<file path="src/rtl/servo_pwm_gen.sv">
// Hobby-servo PWM generator: 50 Hz frame, pulse width derived from an 8-bit angle
// by an iterative shift-add multiplier. The new width is committed only at the frame wrap.
module servo_pwm_gen #(
  parameter int FRAME_CYC   = 1000000,
  parameter int MIN_CYC     = 25000,
  parameter int CYC_PER_DEG = 555,
  parameter int MAX_ANGLE   = 180,
  parameter int LOAD_AT     = FRAME_CYC - 16
) (
  input  logic        iClk,
  input  logic        iRst,
  input  logic [7:0]  iAngle,
  input  logic        iEnable,
  output logic        oPwm,
  output logic        oFrame,
  output logic [16:0] oWidth,
  output logic        oClamp
);

  localparam logic [19:0] LAST_CNT = 20'(FRAME_CYC - 1);
  localparam logic [19:0] LOAD_CNT = 20'(LOAD_AT);
  localparam logic [16:0] MIN_W    = 17'(MIN_CYC);
  localparam logic [16:0] DEG_W    = 17'(CYC_PER_DEG);
  localparam logic [16:0] RESET_W  = 17'(MIN_CYC + 60 * CYC_PER_DEG);
  localparam logic [7:0]  MAX_A    = 8'(MAX_ANGLE);

  typedef enum logic [1:0] {IDLE, MUL, DONE} mulState_t;

  mulState_t   state, nextState;
  logic [19:0] frameCnt, nextCnt;
  logic        wrap, sampleEvt, nextEn, enLatched;
  logic [16:0] nextWidth, shadowWidth, acc;
  logic [7:0]  angleReg;
  logic [2:0]  bitIdx;

  always_comb begin
    wrap      = (frameCnt == LAST_CNT);
    sampleEvt = (frameCnt == LOAD_CNT);
    nextCnt   = wrap ? '0 : frameCnt + 20'd1;
    nextWidth = wrap ? shadowWidth : oWidth;
    nextEn    = wrap ? iEnable : enLatched;
  end

  // Outputs are computed from next-cycle values so they line up with the counter.
  always_ff @(posedge iClk or posedge iRst) begin
    if (iRst) begin
      frameCnt  <= '0;
      oFrame    <= 1'b0;
      oPwm      <= 1'b0;
      oWidth    <= RESET_W;
      enLatched <= 1'b0;
    end else begin
      frameCnt  <= nextCnt;
      oFrame    <= wrap;
      oWidth    <= nextWidth;
      enLatched <= nextEn;
      oPwm      <= nextEn && (nextCnt < {3'b000, nextWidth});
    end
  end

  always_ff @(posedge iClk or posedge iRst) begin
    if (iRst) begin
      angleReg <= '0;
      oClamp   <= 1'b0;
    end else begin
      oClamp <= sampleEvt && (iAngle > MAX_A);
      if (sampleEvt)
        angleReg <= (iAngle > MAX_A) ? MAX_A : iAngle;
    end
  end

  always_comb begin
    nextState = state;
    case (state)
      IDLE:    if (sampleEvt) nextState = MUL;
      MUL:     if (bitIdx == 3'd7) nextState = DONE;
      DONE:    nextState = IDLE;
      default: nextState = IDLE;
    endcase
  end

  // One multiplier bit per MUL cycle, LSB first.
  always_ff @(posedge iClk or posedge iRst) begin
    if (iRst) begin
      state       <= IDLE;
      acc         <= '0;
      bitIdx      <= '0;
      shadowWidth <= RESET_W;
    end else begin
      state <= nextState;
      case (state)
        IDLE: begin
          if (sampleEvt) begin
            acc    <= MIN_W;
            bitIdx <= '0;
          end
        end
        MUL: begin
          if (angleReg[bitIdx])
            acc <= acc + (DEG_W << bitIdx);
          bitIdx <= bitIdx + 3'd1;
        end
        DONE:    shadowWidth <= acc;
        default: ;
      endcase
    end
  end

endmodule

</file>
<file path="config.mk">
export PLATFORM = asap7
export DESIGN_NAME = servo_pwm_gen
export DESIGN_NICKNAME = d
export VERILOG_FILES = /design/src/rtl/servo_pwm_gen.sv
export SDC_FILE = /design/constraint.sdc
export NUM_CORES = 1
export LEC_CHECK = 0
export BUFFER_PORTS_ARGS = -buffer_cell BUFx2_ASAP7_75t_R
export CORE_MARGIN = 1
export CORE_UTILIZATION = 55
export CORNER = BC
export CTS_CLUSTER_DIAMETER = 8
export DETAILED_ROUTE_END_ITERATION = 6
export PLACE_DENSITY = 0.79
export SYNTH_ARGS = -nofsm -noshare
export SYNTH_HDL_FRONTEND = slang
export SYNTH_SLANG_ARGS = --single-unit
</file>
<file path="constraint.sdc">
# times in ps, capacitances in fF
create_clock -name iClk -period 394 [get_ports iClk]
set_clock_uncertainty 10 [all_clocks]
set_input_delay 0 -clock iClk [delete_from_list [all_inputs] [get_ports iClk]]
set_output_delay 0 -clock iClk [all_outputs]
set_load 5 [all_outputs]
</file>
==> results of run 1 <==
[logic make-up after synthesis]
group | after synthesis | share of synthesized area, %
compound gates | 166 | 23.2
xor+xnor | 39 | 7.49
fa+ha+maj | 6 | 1.03
buf+inv | 115 | 7.21
flops | 88 | 40.0
other cells | 1 | 0.0524
simple gates | 190 | 21.1
[final timing paths]
path | startpoint | to | slack, ps | depth (start not counted)
min in group asynchronous | iRst | shadowWidth[16]$_DFFE_PP0P_ | 6 | 4
max in group asynchronous | iRst | oWidth[4]$_DFF_PP1_ | 266 | 4
worst min register to register | shadowWidth[7]$_DFFE_PP1P_ | shadowWidth[7]$_DFFE_PP1P_ | 30 | 1
worst min-delay path | iAngle[5] | angleReg[5]$_DFFE_PP0P_ | 2 | 6
worst max-delay path | bitIdx[0]$_DFFE_PP0P_ | acc[15]$_DFFE_PP0P_ | 8 | 14
worst max register to register | bitIdx[0]$_DFFE_PP0P_ | acc[15]$_DFFE_PP0P_ | 8 | 14
[power by group through the flow]
stage          logic [µW]  clock network (µW)  registers (µW)
2_1_floorplan        14.4                   0             191
3_3_place_gp         19.2                   0             191
3_5_place_dp         19.3                   0             191
4_1_cts              24.2                 202             184
5_1_grt              26.9                 211             184
6_report             25.3                 200             184
[critical path, cell delays in order (launching register included)]
cell         delay (ps)
DFFASRHQNx1          55
XOR2x2               30
AND2x2               16
FAx1                 21
OR2x2                21
AO33x2               30
OA22x2               24
AND5x1               23
OR3x1                21
OA21x2               21
OR3x1                27
OR2x2                22
AOI21x1              11
AND4x1               23
AO221x1              15
[cell usage after synthesis (14+ instances only)]
master / n / area (µm²)
AOI21x1: 15 / 1.75
AO21x1: 39 / 3.41
OR3x1: 33 / 2.89
OAI21x1: 21 / 2.45
AND3x1: 22 / 1.92
XNOR2x2: 28 / 4.49
OR2x2: 16 / 1.40
OA21x2: 44 / 4.49
INVx1: 82 / 3.59
NAND2x1: 37 / 3.24
OR4x1: 14 / 1.43
DFFASRHQNx1: 88 / 33.4
AND2x2: 31 / 2.71
BUFx2: 31 / 2.26
[sequential cells by signal (all words and copies together), names as in the netlist]
name,count
oFrame,1
shadowWidth,17
oWidth,17
acc,17
oClamp,1
bitIdx,3
angleReg,8
enLatched,1
oPwm,1
frameCnt,20
state,2
[layout make-up]
cell class              count  area [µm²]
fillers                   738        52.7
inverters                  82        3.62
clock buffers               9       0.919
clock inverters             7        1.06
flip-flops and latches     88        33.4
multi-input cells         401        44.1
well taps                  90        2.62
repair buffers             87        6.69
tie cells                  88        3.85
[through the flow]
stage                     total power, µW  setup WS [ps]  cells  hold WS (ps)  instance area (µm²)
final                                 409           7.57    852          2.13                 96.2
after global placement                210           18.7    799          9.25                 91.5
after floorplan                       205          0.229    692         -5.49                 87.4
after global routing                  422           1.24    852         0.525                 96.2
after CTS                             410           10.4    851         0.654                 96.1
after detailed placement              210           14.3    799          9.94                 91.5
[per-layer routing]
layer / vias up / wire (µm) / share of wire (%)
M1: 2290 / - / -
M2: 3446 / 569 / 34
M3: 425 / 898 / 53
M4: 47 / 172 / 10
M5: 0 / 41 / 2.4
M6: 0 / 0 / 0
M7: - / 0 / 0
==> impl_results.md, run 1 <==
- Status: finished, final reports clean
- # hold bufs at CTS: 36
- DRC Markers: 0
- Max Transition Viols Final: 0
- P&R area growth vs syn: 15.2%
- Net Sw Frac: 36.6%
- DIE AREA: 205 µm²
- Via count: 6208
- Arr. time, crit path: 413 ps
- P_sw: 150 µW
- Worst setup SP type: flip-flop
- Sum Neg Setup Slack: 0 ps
- HP Class: in -> reg
- Actual slew at the worst max-slew pin: 245 ps
- Clk slew on worst S/H paths: 22 ps
- Combinational share of power: 6.2%
- M2 global-route usage: 22.0%
- Final period util: 98.1%
- Mapped Area: 83.5 µm²
- Final net count: 769
- Share of layout cells above drive strength 1: 34.8%
- Syn Inst Count: 605
- Relative slew margins: 23.5%
- Vias in the first global route: 5545
- Wirelength per Cell: 1.97 µm
- Post-CTS setup buffers: 0
- Num CTS Buffers: 9
- Unrepaired setup endpoints after global routing: no
- FP Rows: 45
- Buffers on Ports: 30
- Clock insertion delay at the later pin of the skew report: 50 ps
- Antenna diode count: 0
- Critical path class: reg -> reg
- Initial drt markers: 196
- Critical Path RT: 420 ps
- CP endpoint kind: flip-flop
- Remaining antenna violation count: 0
- Pre-antenna DRT Iters: 3
- Global Route M3 Usage: 21.6%
- Longest Clk Path Bufs: 2
- Clock share of power: 48.8%
- Core area: 149 µm²
- Clock root buffer master: BUFx4
- Most frequent cells in the layout: 88 x DFFASRHQNx1, 88 x TIEHIx1, 80 x INVx1
- Internal power: 259 µW
- Post-CTS resize count: 0
- Most used flip-flop cell after synthesis: DFFASRHQNx1
- Die width: 14.3 µm
- Die H: 14.3 µm
- Sequential area share after synthesis: 40.0%
- Synth Register Bits: 88
- Final hold vios: 0
- Asr flop ratio synth: 100%
- Pwr per Cell Area: 4260 mW/mm²
- CTS sink cnt: 88
- CTS tree: built
- Max Freq: 2590 MHz
- Final setup viols: 0
- M4 GRT Util: 2.05%
- Netlist cell types: 39
- Peak supply drop: 1.96 mV
- Gpl congestion: 0.570
- Tot GR Track Use: 9.92%
- CP Max Fanout: 4
- Starting density of the core: 56.1%
- Via density per instance: 7.29
- Flop pwr share: 45.0%
- Largest net degree at the start of global routing: 62
- YS warnings: 1
- I/O pins: 31
- Syn Area/Cell: 0.138 µm²
- Final core utilization: 64.6%
- Most crowded layer after global routing: M2
- Minimum clock period: 386 ps
- Hpwl dp: 1.21 mm
- Final Routed Wirelength: 1.68 mm
- GRT overflow: 0
- Max Cap Viol: 0
- First-pass GRT wire length: 2.66 mm
- Max H-tree Level: 3
- Leak pwr: 0.0548 µW
(Power assumes the default switching activity.)
==> run 2: changes to the inputs <==
- PLACE_DENSITY: 0.79 -> unset
- PLACE_DENSITY_LB_ADDON: unset -> 0.3
==> run 2 against run 1 <==
Against the previous run:
- clock power barely moved
- first-iteration DRC count rose by 35%
- routed wire length fell by 1.1%
- non-clock buffer count rose by 3
- core utilization fell by 0.078 points
- worst setup slack got worse by 2.8 ps
==> impl_results.md, run 2 (synthesis results as in run 1) <==
- Status: finished, final reports clean
- Largest Register: frameCnt
- FP Rows: 45
- Final net count: 772
- Antenna diode count: 0
- Tot GR Track Use: 9.83%
- Arr. time, crit path: 415 ps
- DR WL M4: 135 µm
- P&R area growth vs syn: 15.1%
- Post-CTS resize count: 0
- CP endpoint kind: flip-flop
- Actual slew at the worst max-slew pin: 204 ps
- Buffers on Ports: 30
- Critical path class: reg -> reg
- Core area: 149 µm²
- Top Metal Used: M5
- CTS tree: built
- Share of layout cells above drive strength 1: 35.0%
- Final setup viols: 0
- I/O pins: 31
- Final Routed Wirelength: 1.66 mm
- GRT overflow: 0
- DP Area: 91.9 µm²
- Remaining antenna violation count: 0
- Finished Layout Cells: 855
- Gpl congestion: 0.554
- Die width: 14.3 µm
- Minimum clock period: 389 ps
- Filler Cell Count: 780
- DRC Markers: 0
- Hold Path Depth: 6
- M2 wire length: 594 µm
- First-pass GRT wire length: 2.66 mm
- Largest net degree at the start of global routing: 56
- Vias in the first global route: 5634
- Die H: 14.3 µm
- Clock root buffer master: BUFx4
- Longest Clk Path Bufs: 2
- Max Freq: 2570 MHz
- Max Transition Viols Final: 0
- Multi-input logic area: 44.1 µm²
- Clk slew on worst S/H paths: 20 ps
- Post-place setup slack: 11.8 ps
- Wirelength per Cell: 1.95 µm
- HP Class: in -> reg
- CTS sink cnt: 88
- Num CTS Buffers: 9
- Leak pwr: 0.0553 µW
- Via density per instance: 7.22
- Final period util: 98.8%
- Via count: 6173
- Placed cells: 803
- Pwr per Cell Area: 4280 mW/mm²
- Max FFs per register: 20
- R2R depth: 14
- Relative slew margins: 36.2%
- Critical Path RT: 420 ps
- CP Max Fanout: 4
- Initial drt markers: 265
- Max H-tree Level: 3
- Worst setup SP type: flip-flop
- M3 routed WL: 893 µm
- PnR worst setup slack: 4.79 ps
- Unrepaired setup endpoints after global routing: yes
- Final hold vios: 0
- Starting density of the core: 56.1%
- Sum Neg Setup Slack: 0 ps
- Peak supply drop: 2.01 mV
- Hpwl dp: 1.20 mm
- Clock insertion delay at the later pin of the skew report: 49 ps
- Storage cell area: 33.4 µm²
- DIE AREA: 205 µm²
- Most frequent cells in the layout: 88 x DFFASRHQNx1, 88 x TIEHIx1, 80 x INVx1
- Pre-antenna DRT Iters: 3
- Max Cap Viol: 0
- Fin area: 96.1 µm²
==> run 2: area by class of cell <==
| cell class | count | share of cell area [%] |
|---|---|---|
| multi-input cells | 401 | 45.9 |
| flip-flops and latches | 88 | 34.7 |
| repair buffers | 90 | 7.25 |
| tie cells | 88 | 4.01 |
| inverters | 82 | 3.76 |
| well taps | 90 | 2.73 |
| clock buffers | 12 | 1.29 |
| clock inverters | 4 | 0.364 |
==> run 2: timing repair <==
item | in CTS | in global routing
setup buffers | 0 | 0
hold buffers | 36 | 0
endpoints found under the hold margin | 50 | 0
setup endpoints to repair | 0 | 1
==> run 2: path summary, 6_finish.rpt <==
check / startpoint / end / slack [ps]
worst max-delay path: bitIdx[0]$_DFFE_PP0P_ / acc[15]$_DFFE_PP0P_ / 5
worst min-delay path: iAngle[5] / angleReg[5]$_DFFE_PP0P_ / 4
worst max register to register: bitIdx[0]$_DFFE_PP0P_ / acc[15]$_DFFE_PP0P_ / 5
worst min register to register: shadowWidth[7]$_DFFE_PP1P_ / shadowWidth[7]$_DFFE_PP1P_ / 31
max in group asynchronous: iRst / oWidth[13]$_DFF_PP1_ / 276
min in group asynchronous: iRst / shadowWidth[16]$_DFFE_PP0P_ / 6
==> run 2: metal layers <==
metal  vias up  GRT usage, %
M7           -             0
M6           0             0
M5           0          2.75
M4          36          1.41
M3         414          21.3
M2        3427          22.1
M1        2296             -
==> run 2: per-stage QoR <==
step	power [µW]	hold slack [ps]	util, %
2_1_floorplan	205	-5.49	-
3_3_place_gp	210	9.17	61.7
3_5_place_dp	210	9.70	61.7
4_1_cts	410	0.758	64.5
5_1_grt	420	2.08	64.5
6_report	411	3.79	64.5
==> run 2: critical path, stage by stage (launching register included) <==
cell,delay (ps)
DFFASRHQNx1,55
XOR2x2,30
AND2x2,16
FAx1,22
OR2x2,22
AO33x2,30
OA22x2,24
AND5x1,23
OR3x1,21
OA21x2,21
OR3x1,27
OR2x2,22
AOI21x1,11
AND4x1,23
AO221x1,15
==> run 2: power by group <==
part,total (µW),internal [µW],switching (µW),leakage [µW]
clock,201,79.1,122,0.00119
combinational,25.2,6.77,18.3,0.0453
sequential,185,185,0,0.00887
==> run 3: changes to the inputs <==
- CORE_ASPECT_RATIO: unset -> 1.25
==> run 3 against run 2 <==
Against the previous run:
- power is 1.1% lower
- register-to-register slack about the same
- largest cell class unchanged
- global-route usage rose by 0.21 points
- hold slack better by 1.1 ps
- non-clock buffer count grew 3
- via count is 1.0% lower
- critical path depth stayed put
- routed wire length decreased by 0.72%
- final cell count is 1.5% higher
==> impl_results.md, run 3 (synthesis results as in run 1) <==
- Final core utilization: 65.7%
- FF-to-FF setup slack: 4 ps
- Hold Crit Endpoint: angleReg[7]$_DFFE_PP0P_
- Peak supply drop: 2.50 mV
- R2R depth: 14
- FP Rows: 50
- Arr. time, crit path: 416 ps
- Final hold vios: 0
- Minimum clock period: 390 ps
- Final setup viols: 0
- Worst setup SP type: flip-flop
- Clock insertion delay at the later pin of the skew report: 50 ps
- Max Cap Viol: 0
- Tot GR Track Use: 10.0%
- Hold Path Depth: 6
- Clk slew on worst S/H paths: 22 ps
- Max FFs per register: 20
- Max Freq: 2560 MHz
- CP Max Fanout: 4
- CTS tree: built
- Multi-input logic area: 44.3 µm²
- Longest Clk Path Bufs: 2
- Critical path class: reg -> reg
- Pre-antenna DRT Iters: 3
- HP Start: iAngle[7]
- Core area: 148 µm²
- R2R Path End: acc[15]$_DFFE_PP0P_
- Final net count: 775
- Max Transition Viols Final: 0
- Placed cells: 810
- CTS sink cnt: 88
- Remaining antenna violation count: 0
- Die width: 13.0 µm
- Largest Register: frameCnt
- Critical Path RT: 419 ps
- Max H-tree Level: 3
- Via density per instance: 7.04
- Wirelength per Cell: 1.90 µm
- Num CTS Buffers: 9
- Pwr per Cell Area: 4180 mW/mm²
- Antenna diode count: 0
- Starting density of the core: 56.4%
- Actual slew at the worst max-slew pin: 226 ps
- I/O pins: 31
- Filler Cell Count: 743
- Final Routed Wirelength: 1.65 mm
- HP Class: in -> reg
- Post-place setup slack: 9.49 ps
- DIE AREA: 205 µm²
- P&R area growth vs syn: 16.5%
- Largest net degree at the start of global routing: 58
- Final period util: 99.1%
- Finished Layout Cells: 868
- Status: finished, final reports clean
- Initial drt markers: 121
- Hpwl dp: 1.23 mm
- Die H: 15.8 µm
- First-pass GRT wire length: 2.68 mm
- Vias in the first global route: 5686
- DRC Markers: 0
- Share of layout cells above drive strength 1: 35.4%
- Storage cell area: 33.4 µm²
- GRT overflow: 0
- Via count: 6109
- Buffers on Ports: 30
- Clock root buffer master: BUFx4
- Gpl congestion: 0.531
- CP endpoint kind: flip-flop
- Leak pwr: 0.0560 µW
- Critical R2R Launch: bitIdx[0]$_DFFE_PP0P_
- Most frequent cells in the layout: 88 x DFFASRHQNx1, 88 x TIEHIx1, 80 x INVx1
- Relative slew margins: 29.4%
- PnR worst setup slack: 3.62 ps
## run 3: cell count changes in the layout (fill, tap and decap cells not counted)
cell          delta
BUFx3            +3
AND5x1           -1
CKINVDCx5p33     +2
INVx5            -1
AND2x2           -1
BUFx8            -1
AND2x4           +1
BUFx2            -2
AND5x2           +1
INVx4            +2
## run 3: worst max-delay path by stage
stage | startpoint | endpoint | slack (ps) | cells after the start
after floorplan | bitIdx[1]$_DFFE_PP0P_ | acc[15]$_DFFE_PP0P_ | 0.2 | 16
after global placement | bitIdx[0]$_DFFE_PP0P_ | acc[15]$_DFFE_PP0P_ | 18 | 14
after CTS | bitIdx[0]$_DFFE_PP0P_ | acc[15]$_DFFE_PP0P_ | 6 | 14
after detailed placement | bitIdx[0]$_DFFE_PP0P_ | acc[15]$_DFFE_PP0P_ | 9 | 14
after global routing | bitIdx[0]$_DFFE_PP0P_ | acc[15]$_DFFE_PP0P_ | -2 | 14
final | bitIdx[0]$_DFFE_PP0P_ | acc[15]$_DFFE_PP0P_ | 4 | 14
## run 3: per-layer routing
metal	up-vias	part of all wire, %	global-route usage, %	wire (µm)
M6	0	0	0	0
M5	0	1.8	1.84	29
M3	327	57	23.0	938
M7	-	0	0	0
M2	3438	34	21.8	554
M1	2302	-	-	-
M4	42	7.8	1.61	128
## run 3: area by class of cell
cell class                      instances  area share, %
Clock buffer                            9          0.944
Multi-Input combinational cell        401           45.6
Inverter                               82           3.72
Timing Repair Buffer                   93           7.43
Clock inverter                          7           1.09
Tie cell                               88           3.96
Sequential cell                        88           34.3
Tap cell                              100           3.00
## run 3: through the flow
step | hold slack, ps | setup TNS (ps) | area, µm² | power [µW]
after detailed placement | 9.44 | 0 | 91.9 | 210
after global placement | 9.28 | 0 | 91.9 | 210
after floorplan | -5.49 | 0 | 87.4 | 205
final | 4.91 | 0 | 97.3 | 407
after CTS | 2.17 | 0 | 96.5 | 409
after global routing | 3.40 | -2.43 | 97.3 | 421
## run 3: where the power goes
group	total (µW)	internal, µW	switching (µW)
sequential	184	184	0
combinational	25.1	6.78	18.3
clock	197	67.7	130
total	407	259	148
## run 3: what timing repair did
action                     4_1_cts  5_1_grt
hold endpoints to repair        46        0
gates resized for setup          0        2
hold buffers                    36        0
setup endpoints to repair        0        1
setup buffers                    0        6
## run 3: worst max-delay path, stage by stage (launching register included)
cell and delay [ps]:
DFFASRHQNx1 56, XOR2x2 32, AND2x4 15, FAx1 21
OR2x2 23, AO33x2 30, OA22x2 25, AND5x2 23
OR3x1 19, OA21x2 21, OR3x1 26, OR2x2 22
AOI21x1 13, AND4x1 23, AO221x1 15
